This run uses the ASAP7 PDK with modified .lib files. The gates' delay, capacitance and power values were changed, so the results differ from those of the original ASAP7. The other PDK files (.lef, .gds, wire RC) are unchanged.

--- src/rtl/module_mem_pkg.sv ---
// module_mem_pkg: opcode constants and dmem FSM states shared by the MEM stage.
package module_mem_pkg;
  localparam logic [10:0] OP_LDUR = 11'h7C2;
  localparam logic [10:0] OP_STUR = 11'h7C0;
  localparam logic [7:0]  OP_CBZ8 = 8'hB4;
  localparam logic [4:0]  XZR     = 5'd31;
  typedef enum logic [1:0] {S_IDLE, S_REQ, S_RESP} dmem_state_t;
endpackage

--- src/rtl/mem_dmem_if.sv ---
// mem_dmem_if: req/gnt/rvalid data-memory FSM; latches one access and
// reports completion with a combinational done pulse.
module mem_dmem_if
  import module_mem_pkg::*;
#(
  parameter int DATA_W  = 32,
  parameter int RADDR_W = 5
) (
  input  logic               clock,
  input  logic               reset,
  input  logic               i_start,
  input  logic               i_we,
  input  logic [DATA_W-1:0]  i_addr,
  input  logic [DATA_W-1:0]  i_wdata,
  input  logic [RADDR_W-1:0] i_waddr,
  output logic               o_idle,
  output logic               o_done,
  output logic               o_load,
  output logic [RADDR_W-1:0] o_waddr,
  output logic               o_req,
  output logic               o_we,
  output logic [DATA_W-1:0]  o_addr,
  output logic [DATA_W-1:0]  o_wdata,
  input  logic               i_gnt,
  input  logic               i_rvalid
);
  dmem_state_t        r_state;
  logic               r_we;
  logic [DATA_W-1:0]  r_addr;
  logic [DATA_W-1:0]  r_wdata;
  logic [RADDR_W-1:0] r_waddr;
  always_ff @(posedge clock or negedge reset) begin
    if (!reset) begin
      r_state <= S_IDLE;
      r_we    <= 1'b0;
      r_addr  <= '0;
      r_wdata <= '0;
      r_waddr <= '0;
    end else if (r_state == S_IDLE && i_start) begin
      r_state <= S_REQ;
      r_we    <= i_we;
      r_addr  <= i_addr;
      r_wdata <= i_wdata;
      r_waddr <= i_waddr;
    end else if (r_state == S_REQ && i_gnt) begin
      r_state <= r_we ? S_IDLE : S_RESP;
    end else if (r_state == S_RESP && i_rvalid) begin
      r_state <= S_IDLE;
    end
  end
  // rvalid only counts once the load has been granted
  assign o_done  = (r_state == S_REQ && i_gnt && r_we) || (r_state == S_RESP && i_rvalid);
  assign o_idle  = r_state == S_IDLE;
  assign o_load  = !r_we;
  assign o_waddr = r_waddr;
  assign o_req   = r_state == S_REQ;
  assign o_we    = r_we;
  assign o_addr  = r_addr;
  assign o_wdata = r_wdata;
endmodule

--- src/rtl/module_mem.sv ---
// module_mem: LEGv8 MEM stage; decodes the EX bundle, runs LDUR/STUR through
// mem_dmem_if, resolves CBZ and drives the registered WB bundle.
module module_mem
  import module_mem_pkg::*;
#(
  parameter int DATA_W  = 32,
  parameter int RADDR_W = 5,
  parameter int OP_W    = 11
) (
  input  logic               clock,
  input  logic               reset,
  input  logic               mem_valid_i,
  output logic               mem_ready_o,
  input  logic [OP_W-1:0]    mem_opcode_i,
  input  logic               mem_zeroflag_i,
  input  logic [DATA_W-1:0]  mem_result_i,
  input  logic [DATA_W-1:0]  mem_reg2_i,
  input  logic [RADDR_W-1:0] mem_waddr_i,
  output logic               dmem_req_o,
  output logic               dmem_we_o,
  output logic [DATA_W-1:0]  dmem_addr_o,
  output logic [DATA_W-1:0]  dmem_wdata_o,
  input  logic               dmem_gnt_i,
  input  logic               dmem_rvalid_i,
  input  logic [DATA_W-1:0]  dmem_rdata_i,
  output logic               wb_valid_o,
  output logic               wb_we_o,
  output logic [RADDR_W-1:0] wb_waddr_o,
  output logic [DATA_W-1:0]  wb_wdata_o,
  output logic               br_taken_o,
  output logic               align_err_o
);
  logic               w_ld, w_st, w_cbz, w_mem, w_mis, w_acc, w_start;
  logic               w_idle, w_done, w_load;
  logic [RADDR_W-1:0] w_done_waddr;
  assign w_ld    = mem_opcode_i == OP_LDUR;
  assign w_st    = mem_opcode_i == OP_STUR;
  assign w_cbz   = mem_opcode_i[10:3] == OP_CBZ8;
  assign w_mem   = w_ld || w_st;
  assign w_mis   = |mem_result_i[1:0];
  assign w_acc   = mem_valid_i && mem_ready_o;
  assign w_start = w_acc && w_mem && !w_mis;
  assign mem_ready_o = w_idle;
  mem_dmem_if #(.DATA_W(DATA_W), .RADDR_W(RADDR_W)) u_dmem (
    .clock    (clock),
    .reset    (reset),
    .i_start  (w_start),
    .i_we     (w_st),
    .i_addr   (mem_result_i),
    .i_wdata  (mem_reg2_i),
    .i_waddr  (mem_waddr_i),
    .o_idle   (w_idle),
    .o_done   (w_done),
    .o_load   (w_load),
    .o_waddr  (w_done_waddr),
    .o_req    (dmem_req_o),
    .o_we     (dmem_we_o),
    .o_addr   (dmem_addr_o),
    .o_wdata  (dmem_wdata_o),
    .i_gnt    (dmem_gnt_i),
    .i_rvalid (dmem_rvalid_i)
  );
  // completion and acceptance are exclusive: ready is low while an access is open
  always_ff @(posedge clock or negedge reset) begin
    if (!reset) begin
      wb_valid_o  <= 1'b0;
      wb_we_o     <= 1'b0;
      wb_waddr_o  <= '0;
      wb_wdata_o  <= '0;
      br_taken_o  <= 1'b0;
      align_err_o <= 1'b0;
    end else begin
      wb_valid_o <= 1'b0;
      br_taken_o <= 1'b0;
      if (w_done) begin
        wb_valid_o <= 1'b1;
        wb_we_o    <= w_load && w_done_waddr != XZR;
        wb_waddr_o <= w_done_waddr;
        wb_wdata_o <= dmem_rdata_i;
      end else if (w_acc && !w_start) begin
        wb_valid_o <= 1'b1;
        wb_we_o    <= !w_mem && !w_cbz && mem_waddr_i != XZR;
        wb_waddr_o <= mem_waddr_i;
        wb_wdata_o <= mem_result_i;
        br_taken_o <= w_cbz && mem_zeroflag_i;
        if (w_mem) align_err_o <= 1'b1;
      end
    end
  end
endmodule

--- config.mk ---
export PLATFORM = asap7
export DESIGN_NAME = module_mem
export DESIGN_NICKNAME = d
export VERILOG_FILES = /design/src/rtl/module_mem_pkg.sv /design/src/rtl/mem_dmem_if.sv /design/src/rtl/module_mem.sv
export SDC_FILE = /design/constraint.sdc
export NUM_CORES = 1
export LEC_CHECK = 0
export BUFFER_PORTS_ARGS = -buffer_cell BUFx3_ASAP7_75t_R
export CELL_PAD_IN_SITES_DETAIL_PLACEMENT = 1
export CELL_PAD_IN_SITES_GLOBAL_PLACEMENT = 1
export CORE_MARGIN = 2
export CORE_UTILIZATION = 37
export CORNER = TC
export DETAILED_ROUTE_END_ITERATION = 12
export HOLD_SLACK_MARGIN = 5.0
export PLACE_DENSITY = 0.83
export SYNTH_ARGS = -nofsm -noshare
export SYNTH_HDL_FRONTEND = slang
export SYNTH_SLANG_ARGS = --single-unit
export TC_NLDM_LIB_FILES = /design/modified/asap7sc7p5t_AO_RVT_TT_nldm_211120.lib /design/modified/asap7sc7p5t_INVBUF_RVT_TT_nldm_220122.lib /design/modified/asap7sc7p5t_OA_RVT_TT_nldm_211120.lib /design/modified/asap7sc7p5t_SIMPLE_RVT_TT_nldm_211120.lib /design/modified/asap7sc7p5t_SEQ_RVT_TT_nldm_220123.lib
--- constraint.sdc ---
# times in ps, capacitances in fF
create_clock -name clock -period 320 [get_ports clock]
set_input_delay 64 -clock clock [delete_from_list [all_inputs] [get_ports clock]]
set_output_delay 64 -clock clock [all_outputs]
set_load 10 [all_outputs]
--- asap7_excerpts/config.mk ---
# From asap7/config.mk (excerpt)
# The design's config.mk overrides what is set with ?=.
export DONT_USE_CELLS          = *x1p*_ASAP7* *xp*_ASAP7*
export DONT_USE_CELLS          += SDF* ICG*
export IO_PLACER_H             ?= M4
export IO_PLACER_V             ?= M5
export MIN_ROUTING_LAYER       ?= M2
export MIN_CLK_ROUTING_LAYER   ?= M4
export MAX_ROUTING_LAYER       ?= M7
--- asap7_excerpts/tech.lef ---
# From asap7/lef/asap7_tech_1x_201209.lef (excerpt)
LAYER M1
  TYPE ROUTING ;
  DIRECTION VERTICAL ;
  PITCH 0.036 ;
  WIDTH 0.018 ;
END M1
LAYER M2
  TYPE ROUTING ;
  DIRECTION HORIZONTAL ;
  WIDTH 0.018 ;
  PITCH 0.045 0.036 ;
END M2
LAYER M3
  TYPE ROUTING ;
  DIRECTION VERTICAL ;
  PITCH 0.036 ;
  WIDTH 0.018 ;
END M3
LAYER M4
  TYPE ROUTING ;
  DIRECTION HORIZONTAL ;
  PITCH 0.048 ;
  WIDTH 0.024 ;
END M4
LAYER M5
  TYPE ROUTING ;
  DIRECTION VERTICAL ;
  PITCH 0.048 ;
  WIDTH 0.024 ;
END M5
LAYER M6
  TYPE ROUTING ;
  DIRECTION HORIZONTAL ;
  PITCH 0.064 ;
  WIDTH 0.032 ;
END M6
LAYER M7
  TYPE ROUTING ;
  DIRECTION VERTICAL ;
  PITCH 0.064 ;
  WIDTH 0.032 ;
  TYPE ROUTING ;
  DIRECTION VERTICAL ;
END M7
# From asap7/lef/asap7sc7p5t_28_R_1x_220121a.lef (excerpt)
SITE asap7sc7p5t
  CLASS CORE ;
  SIZE 0.054 BY 0.270 ;
END asap7sc7p5t
--- asap7_excerpts/setRC.tcl ---
# From asap7/setRC.tcl (excerpt)
# kohm/um and fF/um, for estimates until the routed wires are extracted.
set_layer_rc -layer M2 -resistance 4.62311E-02 -capacitance 1.84542E-01
set_layer_rc -layer M3 -resistance 3.63251E-02 -capacitance 1.53955E-01
set_layer_rc -layer M4 -resistance 2.03083E-02 -capacitance 1.89434E-01
set_layer_rc -layer M5 -resistance 1.93005E-02 -capacitance 1.71593E-01
set_layer_rc -layer M6 -resistance 1.18619E-02 -capacitance 1.76146E-01
set_layer_rc -layer M7 -resistance 1.25311E-02 -capacitance 1.47030E-01
set_wire_rc -signal -resistance 3.23151E-02 -capacitance 1.73323E-01
set_wire_rc -clock -resistance 5.13971E-02 -capacitance 1.44549E-01
--- asap7_excerpts/modified/cells.lib ---
/* modified .lib: these are not the original PDK's values */
/* An excerpt, not the whole library; the values are the modified ones that the flow read. Cells:
   for some kinds of gate, the type with the most total area after synthesis of the first run. Some
   cells of the worst setup path after layout of the first run are included. Delay tables are given
   for some arcs of that path, cut to the rows and columns near its slews and loads. Further tables
   are examples, with their first few index points only. Units and nominal conditions, the same in
   each file, are given once. Other cells, attributes and tables are omitted. */
/* /design/modified/asap7sc7p5t_AO_RVT_TT_nldm_211120.lib (modified) */
library (asap7sc7p5t_AO_RVT_TT_nldm_211120) {
  delay_model : table_lookup;
  capacitive_load_unit (1,ff);
  leakage_power_unit : "1pW";
  time_unit : "1ps";
  voltage_unit : "1V";
  nom_voltage : 0.7;
  lu_table_template (delay_template_7x7_x1) {
    variable_1 : input_net_transition;
    variable_2 : total_output_net_capacitance;
  }
  power_lut_template (power_template_7x7_x1) {
    variable_1 : input_transition_time;
    variable_2 : total_output_net_capacitance;
  }
  cell (AO21x1_ASAP7_75t_R) {
    area : 0.08748;
    leakage_power () {
      value : 140.746;
    }
    pin (Y) {
      direction : output;
      function : "(A1 * A2) + (B)";
      timing () {
        related_pin : "A1";
        timing_sense : positive_unate;
        timing_type : combinational;
        cell_rise (delay_template_7x7_x1) {
          index_1 ("5, 10");
          index_2 ("0.72, 1.44");
          values ( \
            "17.8382, 21.3394", \
            "19.0235, 22.523" \
          );
        }
      }
      internal_power () {
        related_pin : "B";
        when : "(!A1 * !A2)";
        rise_power (power_template_7x7_x1) {
          index_1 ("5, 10");
          index_2 ("0.72, 1.44");
          values ( \
            "0.121286, 0.126151", \
            "0.116294, 0.120884" \
          );
        }
      }
    }
    pin (A1) {
      direction : input;
      capacitance : 0.66723;
      rise_capacitance : 0.66723;
      fall_capacitance : 0.656975;
    }
    pin (A2) {
      direction : input;
      capacitance : 0.684024;
      rise_capacitance : 0.684024;
      fall_capacitance : 0.683532;
    }
    pin (B) {
      direction : input;
      capacitance : 0.684884;
      rise_capacitance : 0.677412;
      fall_capacitance : 0.684884;
    }
  }
}
/* /design/modified/asap7sc7p5t_INVBUF_RVT_TT_nldm_220122.lib (modified) */
library (asap7sc7p5t_INVBUF_RVT_TT_nldm_211120) {
  lu_table_template (delay_template_7x7_x1) {
    variable_1 : input_net_transition;
    variable_2 : total_output_net_capacitance;
  }
  cell (BUFx2_ASAP7_75t_R) {
    area : 0.0729;
    leakage_power () {
      value : 192.361;
    }
    pin (Y) {
      direction : output;
      function : "A";
    }
    pin (A) {
      direction : input;
      capacitance : 0.550307;
      rise_capacitance : 0.550307;
      fall_capacitance : 0.550257;
    }
  }
  cell (BUFx3_ASAP7_75t_R) {
    area : 0.08748;
    pin (Y) {
      direction : output;
      function : "A";
      timing () {
        related_pin : "A";
        timing_sense : positive_unate;
        timing_type : combinational;
        cell_rise (delay_template_7x7_x1) {
          index_1 ("5, 10");
          index_2 ("5.76, 11.52");
          values ( \
            "23.9411, 32.5258", \
            "25.8568, 34.4512" \
          );
        }
      }
    }
    pin (A) {
      direction : input;
      capacitance : 0.648478;
      rise_capacitance : 0.648478;
      fall_capacitance : 0.648453;
    }
  }
  cell (INVx1_ASAP7_75t_R) {
    area : 0.04374;
    leakage_power () {
      value : 81.3425;
    }
    pin (Y) {
      direction : output;
      function : "!A";
      timing () {
        related_pin : "A";
        timing_sense : negative_unate;
        timing_type : combinational;
        cell_rise (delay_template_7x7_x1) {
          index_1 ("40, 80");
          index_2 ("0.72, 1.44");
          values ( \
            "11.9243, 15.7309", \
            "16.0237, 21.3737" \
          );
        }
      }
    }
    pin (A) {
      direction : input;
      capacitance : 0.657124;
      rise_capacitance : 0.657124;
      fall_capacitance : 0.656826;
    }
  }
}
/* /design/modified/asap7sc7p5t_OA_RVT_TT_nldm_211120.lib (modified) */
library (asap7sc7p5t_OA_RVT_TT_nldm_211120) {
  lu_table_template (delay_template_7x7_x1) {
    variable_1 : input_net_transition;
    variable_2 : total_output_net_capacitance;
  }
  cell (OA22x2_ASAP7_75t_R) {
    area : 0.1458;
    leakage_power () {
      value : 183.2;
    }
    pin (Y) {
      direction : output;
      function : "(A1 * B1) + (A1 * B2) + (A2 * B1) + (A2 * B2)";
      timing () {
        related_pin : "A1";
        timing_sense : positive_unate;
        timing_type : combinational;
        cell_rise (delay_template_7x7_x1) {
          index_1 ("5, 10");
          index_2 ("1.44, 2.88, 5.76");
          values ( \
            "22.9583, 26.8145, 33.453", \
            "24.5174, 28.3611, 35.004" \
          );
        }
      }
    }
    pin (A1) {
      direction : input;
      capacitance : 0.596486;
      rise_capacitance : 0.589229;
      fall_capacitance : 0.596486;
    }
    pin (A2) {
      direction : input;
      capacitance : 0.638591;
      rise_capacitance : 0.638591;
      fall_capacitance : 0.637952;
    }
    pin (B1) {
      direction : input;
      capacitance : 0.545166;
      rise_capacitance : 0.545078;
      fall_capacitance : 0.545166;
    }
    pin (B2) {
      direction : input;
      capacitance : 0.604578;
      rise_capacitance : 0.604578;
      fall_capacitance : 0.597168;
    }
  }
}
/* /design/modified/asap7sc7p5t_SIMPLE_RVT_TT_nldm_211120.lib (modified) */
library (asap7sc7p5t_SIMPLE_RVT_TT_nldm_211120) {
  lu_table_template (delay_template_7x7_x1) {
    variable_1 : input_net_transition;
    variable_2 : total_output_net_capacitance;
  }
  power_lut_template (power_template_7x7_x1) {
    variable_1 : input_transition_time;
    variable_2 : total_output_net_capacitance;
  }
  cell (AND2x2_ASAP7_75t_R) {
    area : 0.08748;
    pin (Y) {
      direction : output;
      function : "(A * B)";
      timing () {
        related_pin : "B";
        timing_sense : positive_unate;
        timing_type : combinational;
        cell_rise (delay_template_7x7_x1) {
          index_1 ("10, 20, 40");
          index_2 ("1.44, 2.88, 5.76");
          values ( \
            "21.042, 24.6474, 30.9179", \
            "24.0901, 27.6689, 33.958", \
            "29.1856, 32.8519, 39.2134" \
          );
        }
      }
    }
    pin (A) {
      direction : input;
      capacitance : 0.439827;
      rise_capacitance : 0.439827;
      fall_capacitance : 0.427794;
    }
    pin (B) {
      direction : input;
      capacitance : 0.478953;
      rise_capacitance : 0.478683;
      fall_capacitance : 0.478953;
    }
  }
  cell (AND3x1_ASAP7_75t_R) {
    area : 0.08748;
    leakage_power () {
      value : 163.231;
    }
    pin (Y) {
      direction : output;
      function : "(A * B * C)";
      internal_power () {
        related_pin : "C";
        rise_power (power_template_7x7_x1) {
          index_1 ("5, 10");
          index_2 ("0.72, 1.44");
          values ( \
            "0.119226, 0.124427", \
            "0.115305, 0.120268" \
          );
        }
      }
    }
    pin (A) {
      direction : input;
      capacitance : 0.536677;
      rise_capacitance : 0.536083;
      fall_capacitance : 0.536677;
    }
    pin (B) {
      direction : input;
      capacitance : 0.503244;
      rise_capacitance : 0.503244;
      fall_capacitance : 0.492402;
    }
    pin (C) {
      direction : input;
      capacitance : 0.502584;
      rise_capacitance : 0.502584;
      fall_capacitance : 0.490742;
    }
  }
  cell (NAND2x1_ASAP7_75t_R) {
    area : 0.08748;
    leakage_power () {
      value : 113.132;
    }
    pin (Y) {
      direction : output;
      function : "(!A) + (!B)";
      timing () {
        related_pin : "A";
        timing_sense : negative_unate;
        timing_type : combinational;
        cell_rise (delay_template_7x7_x1) {
          index_1 ("5, 10, 20");
          index_2 ("0.72, 1.44");
          values ( \
            "9.02808, 11.6069", \
            "10.5205, 13.184", \
            "13.7031, 16.3164" \
          );
        }
      }
    }
    pin (A) {
      direction : input;
      capacitance : 0.960478;
      rise_capacitance : 0.960478;
      fall_capacitance : 0.925352;
    }
    pin (B) {
      direction : input;
      capacitance : 0.960621;
      rise_capacitance : 0.959178;
      fall_capacitance : 0.960621;
    }
  }
  cell (NOR2x1_ASAP7_75t_R) {
    area : 0.08748;
    leakage_power () {
      value : 100.937;
    }
    pin (Y) {
      direction : output;
      function : "(!A * !B)";
      timing () {
        related_pin : "A";
        timing_sense : negative_unate;
        timing_type : combinational;
        cell_rise (delay_template_7x7_x1) {
          index_1 ("5, 10, 20");
          index_2 ("0.72, 1.44, 2.88");
          values ( \
            "6.07748, 7.91469, 11.534", \
            "7.06208, 8.91379, 12.5519", \
            "8.62534, 10.6858, 14.3435" \
          );
        }
      }
    }
    pin (A) {
      direction : input;
      capacitance : 0.851156;
      rise_capacitance : 0.819182;
      fall_capacitance : 0.851156;
    }
    pin (B) {
      direction : input;
      capacitance : 0.864603;
      rise_capacitance : 0.864603;
      fall_capacitance : 0.862503;
    }
  }
  cell (OR3x1_ASAP7_75t_R) {
    area : 0.08748;
    leakage_power () {
      value : 81.0049;
    }
    pin (Y) {
      direction : output;
      function : "(A) + (B) + (C)";
      timing () {
        related_pin : "A";
        timing_sense : positive_unate;
        timing_type : combinational;
        cell_rise (delay_template_7x7_x1) {
          index_1 ("5, 10, 20");
          index_2 ("0.72, 1.44");
          values ( \
            "11.7081, 14.4012", \
            "13.1828, 15.8707", \
            "15.7128, 18.4072" \
          );
        }
      }
    }
    pin (A) {
      direction : input;
      capacitance : 0.697981;
      rise_capacitance : 0.697981;
      fall_capacitance : 0.695506;
    }
    pin (B) {
      direction : input;
      capacitance : 0.652613;
      rise_capacitance : 0.639257;
      fall_capacitance : 0.652613;
    }
    pin (C) {
      direction : input;
      capacitance : 0.652951;
      rise_capacitance : 0.638348;
      fall_capacitance : 0.652951;
    }
  }
  cell (TIEHIx1_ASAP7_75t_R) {
    area : 0.04374;
    leakage_power () {
      value : 1.36786;
    }
    pin (H) {
      direction : output;
      function : "1";
    }
  }
}
/* /design/modified/asap7sc7p5t_SEQ_RVT_TT_nldm_220123.lib (modified) */
library (asap7sc7p5t_SEQ_RVT_TT_nldm_220123) {
  lu_table_template (delay_template_7x7) {
    variable_1 : input_net_transition;
    variable_2 : total_output_net_capacitance;
  }
  power_lut_template (passive_power_template_7x1) {
    variable_1 : input_transition_time;
  }
  cell (DFFASRHQNx1_ASAP7_75t_R) {
    area : 0.37908;
    leakage_power () {
      value : 372.236;
    }
    pin (QN) {
      direction : output;
      function : "IQN";
      timing () {
        related_pin : "CLK";
        timing_sense : non_unate;
        timing_type : rising_edge;
        cell_fall (delay_template_7x7) {
          index_1 ("10, 20");
          index_2 ("2.88, 5.76");
          values ( \
            "64.1192, 76.6083", \
            "67.2448, 79.7361" \
          );
        }
      }
    }
    pin (CLK) {
      direction : input;
      capacitance : 0.398093;
      rise_capacitance : 0.398093;
      fall_capacitance : 0.396543;
      internal_power () {
        when : "(!D * !RESETN * !SETN * !QN)";
        rise_power (passive_power_template_7x1) {
          index_1 ("5, 10");
          values ( \
            "0.285705, 0.282596" \
          );
        }
      }
    }
    pin (D) {
      direction : input;
      capacitance : 0.483044;
      rise_capacitance : 0.483044;
      fall_capacitance : 0.480529;
    }
    pin (RESETN) {
      direction : input;
      capacitance : 0.636219;
      rise_capacitance : 0.636219;
      fall_capacitance : 0.634099;
    }
    pin (SETN) {
      direction : input;
      capacitance : 0.928327;
      rise_capacitance : 0.926426;
      fall_capacitance : 0.928327;
    }
    ff (IQN,IQNN) {
      clear : "!SETN";
      clocked_on : "CLK";
      next_state : "!D";
      preset : "!RESETN";
    }
  }
}
(results with the modified .lib)
Cells and area after synthesis of the first run, for the excerpt's cell types.
Instances and area: DFFASRHQNx1 (number 113, area of all instances 42.836 um^2); AND3x1 (number 96, area of all instances 8.398 um^2); AO21x1 (number 73, area of all instances 6.386 um^2); INVx1 (number 114, area of all instances 4.986 um^2); OA22x2 (number 15, area of all instances 2.187 um^2); BUFx2 (number 27, area of all instances 1.968 um^2); AND2x2 (number 19, area of all instances 1.662 um^2); OR3x1 (number 16, area of all instances 1.400 um^2); BUFx3 (number 4, area of all instances 0.350 um^2); NAND2x1 (number 4, area of all instances 0.350 um^2); NOR2x1 (number 3, area of all instances 0.262 um^2); TIEHIx1 (number 1, area of all instances 0.044 um^2); types not in the excerpt (21) (number 89, area of all instances 10.877 um^2); all cells (number 574, area of all instances 81.706 um^2).

Cell delays on the worst setup path of the routed design of the first run. With extracted wires. A load is pins plus wire; the timer also models wire resistance, so a delay can differ from the table's value at that load.

Kind: register to output. Launch clock arrival: 90.9 ps.

Arcs: DFFASRHQNx1 (pins CLK->QN, transitions rise->fall, wire delay to the input 0.0 ps, input slew 14.5 ps, fanout 6, load 4.88 fF, arc delay 73.9 ps, arrival at the output 164.8 ps); INVx1 (pins A->Y, transitions fall->rise, wire delay to the input 0.7 ps, input slew 50.1 ps, fanout 2, load 1.08 fF, arc delay 15.0 ps, arrival at the output 180.4 ps); AND2x2 (pins B->Y, transitions rise->rise, wire delay to the input 0.0 ps, input slew 16.9 ps, fanout 1, load 0.85 fF, arc delay 21.7 ps, arrival at the output 202.1 ps); BUFx3 (pins A->Y, transitions rise->rise, wire delay to the input 0.1 ps, input slew 10.0 ps, fanout 1, load 10.37 fF, arc delay 31.9 ps, arrival at the output 234.1 ps).

Arrival: 235.6 ps. Data required time: 256.0 ps. Path slack: 20.4 ps.

(results with the modified .lib)
==> results of run 1 <==
state kept, by name (all words and copies together), names as in the netlist, 2 cells and up:
name            cells
u_dmem.o_addr      32
u_dmem.o_wdata     32
wb_waddr_o          5
wb_wdata_o         32
u_dmem.r_state      2
u_dmem.o_waddr      5
what timing repair did:
| action | in CTS | in global routing |
|---|---|---|
| endpoints found under the hold margin | 102 | 18 |
| resized for setup | 0 | 0 |
| hold buffers | 68 | 18 |
cells in the mapped netlist, types with 2 or more instances:
| master | number | share of area |
|---|---|---|
| BUFx6f | 6 | 0.011 |
| OR3x1 | 16 | 0.017 |
| AO21x1 | 73 | 0.078 |
| NOR2x1 | 3 | 0.0032 |
| AND2x4 | 3 | 0.0054 |
| BUFx2 | 27 | 0.024 |
| AND5x1 | 3 | 0.0043 |
| AO21x2 | 14 | 0.017 |
| AND3x1 | 96 | 0.10 |
| OAI21x1 | 16 | 0.023 |
| BUFx3 | 4 | 0.0043 |
| BUFx12f | 2 | 0.0064 |
| OA22x2 | 15 | 0.027 |
| OA21x2 | 3 | 0.0037 |
| INVx1 | 114 | 0.061 |
| DFFASRHQNx1 | 113 | 0.52 |
| NAND2x1 | 4 | 0.0043 |
| NAND2x2 | 2 | 0.0036 |
| AOI21x1 | 28 | 0.040 |
| AND2x2 | 19 | 0.020 |
worst max path at each step:
stage,endpoint,cells after the start,slack [ps]
5_1_grt,dmem_req_o,3,7
6_report,dmem_req_o,3,20
3_3_place_gp,u_dmem.o_wdata[10],7,34
3_5_place_dp,wb_wdata_o[23],7,29
4_1_cts,dmem_req_o,3,17
2_1_floorplan,wb_wdata_o[14],7,59
cells in the final DEF, fill, tap and decap left out:
master and n:
INVx1 114, BUFx2 90, BUFx6f 12, BUFx10 18, OR5x1 1, NOR3x1 1
BUFx3 235, OR2x2 1, OR4x1 1, NAND2x1 4, BUFx4 1, AND3x4 1
OR3x1 16, BUFx8 4, AND4x2 1, TIEHIx1 113, AND2x4 3, AO21x1 73
AO22x1 1, AOI211x1 1, OAI21x1 16, AND3x1 96, AND4x1 1, AND5x1 3
DFFASRHQNx1 113, OA33x2 1, AND2x2 19, OA22x2 15, OA21x2 3, AOI21x1 28
AO21x2 14, NAND2x2 2, INVx3 4, NOR2x1 3
cell families (layout without fill, tap and decap cells):
family	Yosys count	count (layout)	share of synthesized area
other cells	1	113	0.000535
simple gates	153	153	0.172
flops	113	113	0.524
compound gates	152	152	0.195
buf+inv	155	478	0.109
where the power goes:
group	internal, mW	leakage [nW]	switching [mW]
combinational	0.0807	107	0.122
clock	0.260	9.77	0.161
sequential	0.307	22.8	0.00774
through the flow:
step | hold WS, ps | cells | setup WS, ps | cell area [um2]
global placement | 59.4 | 1001 | 34.0 | 108
global route | 4.87 | 1117 | 7.47 | 119
floorplan | 44.3 | 686 | 59.2 | 86.6
detailed placement | 60.3 | 1001 | 28.7 | 108
finish | 6.67 | 1117 | 20.4 | 119
CTS | 5.05 | 1099 | 16.6 | 118
layout make-up:
class,instances,area (um2)
Tap cell,108,3.15
Fill cell,1609,96.2
Timing Repair Buffer,333,28.7
Inverter,115,5.06
Sequential cell,113,42.8
Multi-Input combinational cell,305,29.9
Clock inverter,3,0.219
Tie cell,113,4.94
Clock buffer,27,4.65
layer usage:
layer  up-vias  share of wire  wire [um]  track usage
M1        2614              -          -            -
M2        3906           0.36        973        0.187
M3         534           0.46       1250        0.163
M4         115           0.13        365       0.0531
M5           2          0.052        141       0.0345
M6           2              0          0            0
M7           -              0          0            0
==> reports/results.tsv, run 1 <==
stage	metric	value	unit
setup_path	ff2ff_path_depth	6	
setup_path	crit_chain	INVx1 > AND2x2 > BUFx3	
setup_path	path_delay_family	flip-flops	
sta	setup_viol	0	
sta	tightest_slew	125	ps
placed_design	globalplace.congestion	0.539	
cts	htree_levels	4	
floorplanning	core_region_area	216	um2
cts	cts_buffer_depth	2	
sta	max-slew-margin-rel	0.608	
cts	cts_buffers	17	
power_and_ir_drop	finalPower	938	uW
setup_path	reg2reg_to	wb_wdata_o[23]	
drt	wl_per_cell	2.45	um
setup_path	regToRegSetupSlack	37	ps
floorplanning	initial_core_util	0.379	
cts	clkTransAtPathRegs	15	ps
sta	finalHoldViolations	0	
min_path	hp-class	primary input to async pin	
setup_path	worst-setup-path-type	flip-flop to primary output	
sta	fin_setup_tns	0	ps
global_routing	grt_overflow_total	0	
floorplanning	die_x	18.9	um
drt	viasPerCell	6.42	
power_and_ir_drop	p_per_area	7850	mW/mm2
setup_path	worstPathArrival	236	ps
floorplanning	io_pins	226	
final_layout	fin_nets	1116	
cts	numClockSinks	113	
setup_path	path_buf_inv	2	
cts	cts_tree	built	
drt	drc	0	
setup_path	r2r_start	u_dmem.r_state[1]	
yosys	synth_seq_cells	113	
yosys	ys_warn_count	1	
floorplanning	die_area	356	um2
sta	max_freq	3340	MHz
drt	totalWireLength	2.73	mm
yosys	post_synth_num_cell_types	33	
drt	detail_route.iter0.violations	193	
outcome	status	completed	
sta	finClkSkew	5.28	ps
floorplanning	rows	54	
yosys	syn_area_per_cell	0.142	um2
global_routing	grt_pass1_vias	6828	
drt	ant_nets	0	
cts	post-cts-setup-buffer-count	0	
drt	vias	7173	
job	maxCapViolations	0	
drt	first_pass_iters	3	
final_layout	num_antenna_cells	0	
final_layout	drive_gt1_frac	0.420	
final_layout	syn2layout_area_growth	46.2	%
cts	insertion_delay	91	ps
setup_path	critPathMaxFanout	6	
setup_path	worstPathRequired	256	ps
setup_path	cp-end-kind	primary output	
setup_path	startpoint_type	flip-flop	
global_routing	grt_max_degree	69	
yosys	synth-async-reset-ratio	1.00	
placed_design	io_buffers	225	
power_and_ir_drop	irDropWorstVdd	0.00267	V
setup_path	worstSetupStartpoint	u_dmem.r_state[0]	
setup_path	slowest_delay	74	ps
sta	period_needed	300	ps
yosys	synthFlopType	DFFASRHQNx1	
final_layout	postLayoutCoreUtil	0.554	
floorplanning	die_y	18.9	um
setup_path	crit_slowest_cell	DFFASRHQNx1	
global_routing	grt_usage	0.0884	
yosys	syn-cell-area	81.7	um2
sta	fin_crit_sh	0.936	
sta	grt_setup_unrepaired	false	
sta	finalMaxSlewViolations	0	
yosys	ys_seq_area_frac	0.524	
placed_design	place_hpwl	1.93	mm
yosys	syn_inst	574	
global_routing	grt_pass1_wl	3.98	mm
power_and_ir_drop	leakage	140	nW
cts	cts-root-buf	BUFx4	
(Power assumes the default switching activity.)
==> run 2: changes to the inputs <==
--- a/config.mk
+++ b/config.mk
@@ -9,11 +9,11 @@
 export CELL_PAD_IN_SITES_DETAIL_PLACEMENT = 1
 export CELL_PAD_IN_SITES_GLOBAL_PLACEMENT = 1
 export CORE_MARGIN = 2
-export CORE_UTILIZATION = 37
+export CORE_UTILIZATION = 40
 export CORNER = TC
 export DETAILED_ROUTE_END_ITERATION = 12
 export HOLD_SLACK_MARGIN = 5.0
-export PLACE_DENSITY = 0.83
+export PLACE_DENSITY = 0.88
 export SYNTH_ARGS = -nofsm -noshare
 export SYNTH_HDL_FRONTEND = slang
 export SYNTH_SLANG_ARGS = --single-unit
(results with the modified .lib)
==> reports/results.tsv, run 2 (same netlist as run 1, synthesis figures left out) <==
stage	metric	value	unit	change
power_and_ir_drop	leakage	140	nW	about the same
floorplanning	io_pins	226		unchanged
global_routing	grt_usage	0.0941		was 0.0884
setup_path	endpoint	dmem_req_o		unchanged
cts	clkTransAtPathRegs	16	ps	was 15 ps
sta	max-slew-margin-rel	0.491		was 0.608
cts	cts-root-buf	BUFx4		unchanged
floorplanning	die_x	18.3	um	was 18.9 um
floorplanning	die_y	18.3	um	was 18.9 um
drt	ant_nets	0		unchanged
sta	finalHoldViolations	0		unchanged
drt	viasPerCell	6.54		was 6.42
job	maxCapViolations	0		unchanged
power_and_ir_drop	seq_power_share	0.333		was 0.335
cts	insertion_delay	91	ps	about the same
setup_path	worst-setup-path-type	flip-flop to primary output		unchanged
drt	first_pass_iters	4		was 3
outcome	status	completed		unchanged
final_layout	multi_input_area	29.9	um2	unchanged
cts	numClockSinks	113		unchanged
drt	wl_per_cell	2.41	um	was 2.45 um
sta	finalMaxSlewViolations	0		unchanged
placed_design	io_buffers	225		unchanged
setup_path	crit_slowest_cell	DFFASRHQNx1		unchanged
power_and_ir_drop	finalPower	943	uW	was 938 uW
setup_path	slowest_delay	75	ps	was 74 ps
setup_path	crit_chain	INVx1 > AND2x2 > BUFx3		unchanged
global_routing	grt_pass1_vias	6928		was 6828
floorplanning	core_region_area	199	um2	was 216 um2
placed_design	place_hpwl	1.91	mm	was 1.93 mm
power_and_ir_drop	pwr-share-clk	0.451		was 0.448
global_routing	grt_use_m4	0.0627		was 0.0531
drt	detail_route.iter0.violations	152		was 193
setup_path	startpoint_type	flip-flop		unchanged
setup_path	worstPathArrival	237	ps	was 236 ps
cts	cts_buffers	17		unchanged
sta	fin_crit_sh	0.941		was 0.936
final_layout	final_common_cell	BUFx3		unchanged
power_and_ir_drop	irDropWorstVdd	0.00279	V	was 0.00267 V
global_routing	top_usage_layer	M2		unchanged
setup_path	ff2ff_path_depth	6		unchanged
final_layout	final_area	120	um2	was 119 um2
setup_path	path_delay_family	flip-flops		unchanged
min_path	hp-class	primary input to async pin		unchanged
global_routing	m3_usage	0.184		was 0.163
drt	vias	7331		was 7173
cts	post-cts-setup-buffer-count	0		unchanged
final_layout	final_cell_mix	BUFx3 (235), INVx1 (114), DFFASRHQNx1 (113), TIEHIx1 (113), AND3x1 (96)		unchanged
drt	totalWireLength	2.71	mm	was 2.73 mm
power_and_ir_drop	switching_share	0.318		was 0.310
global_routing	grt_pass1_wl	4.00	mm	was 3.98 mm
final_layout	syn2layout_area_growth	46.7	%	was 46.2%
power_and_ir_drop	intPower	644	uW	was 647 uW
setup_path	critPathMaxFanout	6		unchanged
sta	setup_viol	0		unchanged
global_routing	grt_overflow_total	0		unchanged
sta	tightest_slew	163	ps	was 125 ps
placed_design	globalplace.congestion	0.553		was 0.539
drt	drc	0		unchanged
setup_path	worstSetupStartpoint	u_dmem.r_state[0]		unchanged
cts	cts_tree	built		unchanged
global_routing	grt_max_degree	67		was 69
final_layout	n_fill_cell	1534		was 1609
cts	cts_buffer_depth	2		unchanged
sta	hold_ws	8.63	ps	was 6.67 ps
power_and_ir_drop	comb_power_share	0.217		was 0.216
sta	max_freq	3320	MHz	was 3340 MHz
cts	htree_levels	4		unchanged
drt	m2Wirelength	902	um	was 973 um
setup_path	r2r_start	u_dmem.r_state[0]		was u_dmem.r_state[1]
setup_path	worstPathRequired	256	ps	about the same
placed_design	postPlaceCellArea	108	um2	about the same
final_layout	regArea	42.8	um2	unchanged
setup_path	reg2reg_to	wb_wdata_o[15]		was wb_wdata_o[23]
final_layout	num_antenna_cells	0		unchanged
sta	finClkSkew	5.90	ps	was 5.28 ps
sta	finalWorstSetupSlack	18.8	ps	was 20.4 ps
floorplanning	rows	52		was 54
cts	hold_buffers	64		was 68
setup_path	cp_num_cells	3		unchanged
global_routing	use_m2	0.186		was 0.187
sta	grt_setup_unrepaired	false		unchanged
setup_path	regToRegSetupSlack	26	ps	was 37 ps
placed_design	dpl_worst_slack	30.0	ps	was 28.7 ps
final_layout	drive_gt1_frac	0.425		was 0.420
final_layout	fin_nets	1122		was 1116
sta	period_needed	301	ps	was 300 ps
power_and_ir_drop	switchingPower	300	uW	was 290 uW
setup_path	path_buf_inv	2		unchanged
floorplanning	die_area	335	um2	was 356 um2
floorplanning	initial_core_util	0.410		was 0.379
power_and_ir_drop	p_per_area	7870	mW/mm2	was 7850 mW/mm2
drt	dr_wl_m3	1.27	mm	was 1.25 mm
drt	wl_m4	407	um	was 365 um
cts	postCtsResizedCells	0		unchanged
sta	fin_setup_tns	0	ps	unchanged
setup_path	cp-end-kind	primary output		unchanged
==> run 2: layer usage <==
layer,vias up,share of wire
M1,2628,-
M2,3994,0.33
M3,570,0.47
M4,137,0.15
M5,2,0.046
M6,0,0
M7,-,0
==> run 2: cell type report <==
class	instances	area share
Clock buffer	25	0.0371
Clock inverter	7	0.00426
Sequential cell	113	0.357
Tie cell	113	0.0412
Inverter	115	0.0422
Tap cell	104	0.0253
Timing Repair Buffer	339	0.243
Multi-Input combinational cell	305	0.250
==> run 2: metrics by stage <==
step / utilization / instances
CTS: 0.591 / 1093
global route: 0.601 / 1121
floorplan: - / 686
global placement: 0.543 / 997
detailed placement: 0.543 / 997
finish: 0.601 / 1121
==> run 2: worst min-delay path by stage <==
stage	to	slack, ps
after global routing	u_dmem.o_addr[15]	5
after floorplan	align_err_o	44
after detailed placement	u_dmem.o_waddr[0]	61
after global placement	u_dmem.o_waddr[0]	61
after CTS	u_dmem.o_wdata[23]	5
final	u_dmem.o_wdata[23]	9
==> run 2: power groups by stage <==
stage / clock network, mW / registers (mW) / logic (mW)
2_1_floorplan: 0 / 0.319 / 0.116
6_report: 0.425 / 0.314 / 0.204
4_1_cts: 0.428 / 0.314 / 0.198
3_5_place_dp: 0 / 0.320 / 0.185
3_3_place_gp: 0 / 0.320 / 0.184
5_1_grt: 0.442 / 0.314 / 0.213
==> run 2: worst register-to-register path, delay by kind of cell, from the launching register on <==
family                 cells  stage delay, ps
AO/OA/AOI/OAI              2              57
AND/OR/NAND/NOR            3              97
flip-flops                 1              75
buffers and inverters      1              44
==> run 3: changes to the inputs <==
--- a/config.mk
+++ b/config.mk
@@ -14,6 +14,7 @@
 export DETAILED_ROUTE_END_ITERATION = 12
 export HOLD_SLACK_MARGIN = 5.0
 export PLACE_DENSITY = 0.88
+export REMOVE_ABC_BUFFERS = 1
 export SYNTH_ARGS = -nofsm -noshare
 export SYNTH_HDL_FRONTEND = slang
 export SYNTH_SLANG_ARGS = --single-unit
(results with the modified .lib)
==> reports/results.tsv, run 3 (same netlist as run 1, synthesis figures left out) <==
stage	metric	value	unit	change
outcome	status	completed		unchanged
setup_path	cp-end-kind	primary output		unchanged
setup_path	startpoint_type	flip-flop		unchanged
drt	ant_nets	0		unchanged
power_and_ir_drop	pwr-share-clk	0.452		was 0.451
setup_path	crit_chain	INVx1 > AND2x2 > BUFx3		unchanged
final_layout	regArea	42.8	um2	unchanged
cts	insertion_delay	91	ps	about the same
floorplanning	rows	52		unchanged
sta	max_freq	3340	MHz	was 3320 MHz
final_layout	fin_nets	1119		was 1122
power_and_ir_drop	intPower	654	uW	was 644 uW
power_and_ir_drop	leakage	139	nW	was 140 nW
global_routing	top_usage_layer	M2		unchanged
cts	cts_buffer_depth	2		unchanged
sta	finClkSkew	5.21	ps	was 5.90 ps
drt	vias	7236		was 7331
drt	wl_per_cell	2.42	um	was 2.41 um
global_routing	grt_pass1_vias	7016		was 6928
global_routing	m3_usage	0.183		was 0.184
final_layout	num_antenna_cells	0		unchanged
setup_path	worstPathRequired	256	ps	about the same
cts	cts-root-buf	BUFx4		unchanged
power_and_ir_drop	switchingPower	289	uW	was 300 uW
drt	totalWireLength	2.70	mm	was 2.71 mm
power_and_ir_drop	p_per_area	7890	mW/mm2	was 7870 mW/mm2
sta	hold_ws	9.27	ps	was 8.63 ps
sta	grt_setup_unrepaired	false		unchanged
placed_design	io_buffers	225		unchanged
min_path	worst_hold_path.num_cells	3		
global_routing	grt_use_m4	0.0563		was 0.0627
setup_path	r2r_start	u_dmem.r_state[0]		unchanged
power_and_ir_drop	irDropWorstVdd	0.00358	V	was 0.00279 V
global_routing	grt_max_degree	43		was 67
global_routing	grt_overflow_total	0		unchanged
setup_path	crit_slowest_cell	DFFASRHQNx1		unchanged
cts	post-cts-setup-buffer-count	0		unchanged
final_layout	final_common_cell	BUFx3		unchanged
final_layout	final_cells	1116		was 1121
placed_design	dp.cells	999		was 997
setup_path	regToRegSetupSlack	28	ps	was 26 ps
drt	first_pass_iters	4		unchanged
floorplanning	core_region_area	199	um2	unchanged
sta	max-slew-margin-rel	0.580		was 0.491
setup_path	reg2reg_to	u_dmem.o_wdata[14]		was wb_wdata_o[15]
sta	setup_viol	0		unchanged
setup_path	critPathMaxFanout	6		unchanged
placed_design	globalplace.congestion	0.552		was 0.553
cts	cts_tree	built		unchanged
cts	numClockSinks	113		unchanged
drt	detail_route.iter0.violations	180		was 152
power_and_ir_drop	switching_share	0.306		was 0.318
sta	tightest_slew	134	ps	was 163 ps
sta	finalMaxSlewViolations	0		unchanged
cts	htree_levels	4		unchanged
global_routing	use_m2	0.185		was 0.186
floorplanning	die_x	18.3	um	unchanged
final_layout	multi_input_area	29.9	um2	unchanged
job	maxCapViolations	0		unchanged
global_routing	grt_pass1_wl	4.00	mm	about the same
power_and_ir_drop	comb_power_share	0.215		was 0.217
cts	clkTransAtPathRegs	14	ps	was 16 ps
drt	drc	0		unchanged
sta	finalHoldViolations	0		unchanged
setup_path	worstPathArrival	235	ps	was 237 ps
placed_design	place_hpwl	1.94	mm	was 1.91 mm
final_layout	n_fill_cell	1516		was 1534
floorplanning	die_area	335	um2	unchanged
setup_path	worst-setup-path-type	flip-flop to primary output		unchanged
min_path	worstHoldStart	mem_result_i[25]		
setup_path	slowest_delay	73	ps	was 75 ps
floorplanning	initial_core_util	0.410		unchanged
setup_path	path_buf_inv	2		unchanged
sta	period_needed	299	ps	was 301 ps
min_path	holdPathEnd	u_dmem.o_addr[25]		
min_path	hp-class	primary input to flip-flop		was primary input to async pin
cts	cts_buffers	17		unchanged
floorplanning	io_pins	226		unchanged
global_routing	grt_usage	0.0941		about the same
setup_path	path_delay_family	flip-flops		unchanged
floorplanning	die_y	18.3	um	unchanged
power_and_ir_drop	seq_power_share	0.333		about the same
final_layout	drive_gt1_frac	0.422		was 0.425
setup_path	ff2ff_path_depth	5		was 6
power_and_ir_drop	finalPower	942	uW	was 943 uW
final_layout	syn2layout_area_growth	46.1	%	was 46.7%
final_layout	final_cell_mix	BUFx3 (241), INVx1 (114), DFFASRHQNx1 (113), TIEHIx1 (113), AND3x1 (96)		was BUFx3 (235), INVx1 (114), DFFASRHQNx1 (113), TIEHIx1 (113), AND3x1 (96)
sta	fin_crit_sh	0.936		was 0.941
drt	viasPerCell	6.48		was 6.54
cts	postCtsResizedCells	0		unchanged
## run 3: cell count changes in the layout (fill, tap and decap cells not counted)
cell / delta
BUFx3: +6
BUFx6f: -4
INVx3: -4
BUFx10: -2
BUFx8: +3
BUFx2: -4
## run 3: worst max-delay path by stage
stage / startpoint / to / slack (ps) / cells after the start
3_3_place_gp: mem_opcode_i[3] / u_dmem.o_wdata[17] / 31 / 7
5_1_grt: u_dmem.r_state[0] / dmem_req_o / 10 / 3
6_report: u_dmem.r_state[0] / dmem_req_o / 21 / 3
4_1_cts: u_dmem.r_state[0] / dmem_req_o / 18 / 3
3_5_place_dp: dmem_gnt_i / wb_wdata_o[28] / 30 / 7
2_1_floorplan: mem_opcode_i[0] / wb_we_o / -170 / 4
## run 3: tightest hold or removal path, stage by stage
cell and delay (ps):
BUFx3 15, AND3x1 14, AO21x1 18
## run 3: layout make-up
type                       count  area share
timing repair buffer         336       0.240
clock buffer                  27      0.0398
inverter                     115      0.0424
tap                          104      0.0254
multi-input combinational    305       0.251
clock inverter                 3     0.00183
tie                          113      0.0414
sequential                   113       0.359
## run 3: power by group through the flow
| stage | clock (mW) | sequential, mW | combinational (mW) |
|---|---|---|---|
| after floorplan | 0 | 0.319 | 0.112 |
| after global placement | 0 | 0.320 | 0.183 |
| after detailed placement | 0 | 0.320 | 0.184 |
| after CTS | 0.431 | 0.314 | 0.196 |
| after global routing | 0.445 | 0.314 | 0.211 |
| final | 0.426 | 0.314 | 0.202 |
## run 3: per-layer routing
layer  vias to the layer above  share of wire  wire length, um
M7                           -              0                0
M6                           0              0                0
M5                           0          0.058              157
M4                         137           0.13              355
M3                         545           0.48             1290
M2                        3934           0.33              898
M1                        2620              -                -
## run 3: repair_timing
item	CTS	global route
endpoints found under the setup margin	0	0
hold endpoints to repair	93	31
hold buffers	57	30
## run 3: through the flow
stage	setup TNS, ps	setup WS [ps]	utilization	instance area [um2]
detailed placement	0	29.9	0.542	108
CTS	0	17.9	0.588	117
floorplan	-15535	-170	-	82.8
global placement	0	30.7	0.542	108
global route	0	9.92	0.599	119
finish	0	20.5	0.599	119
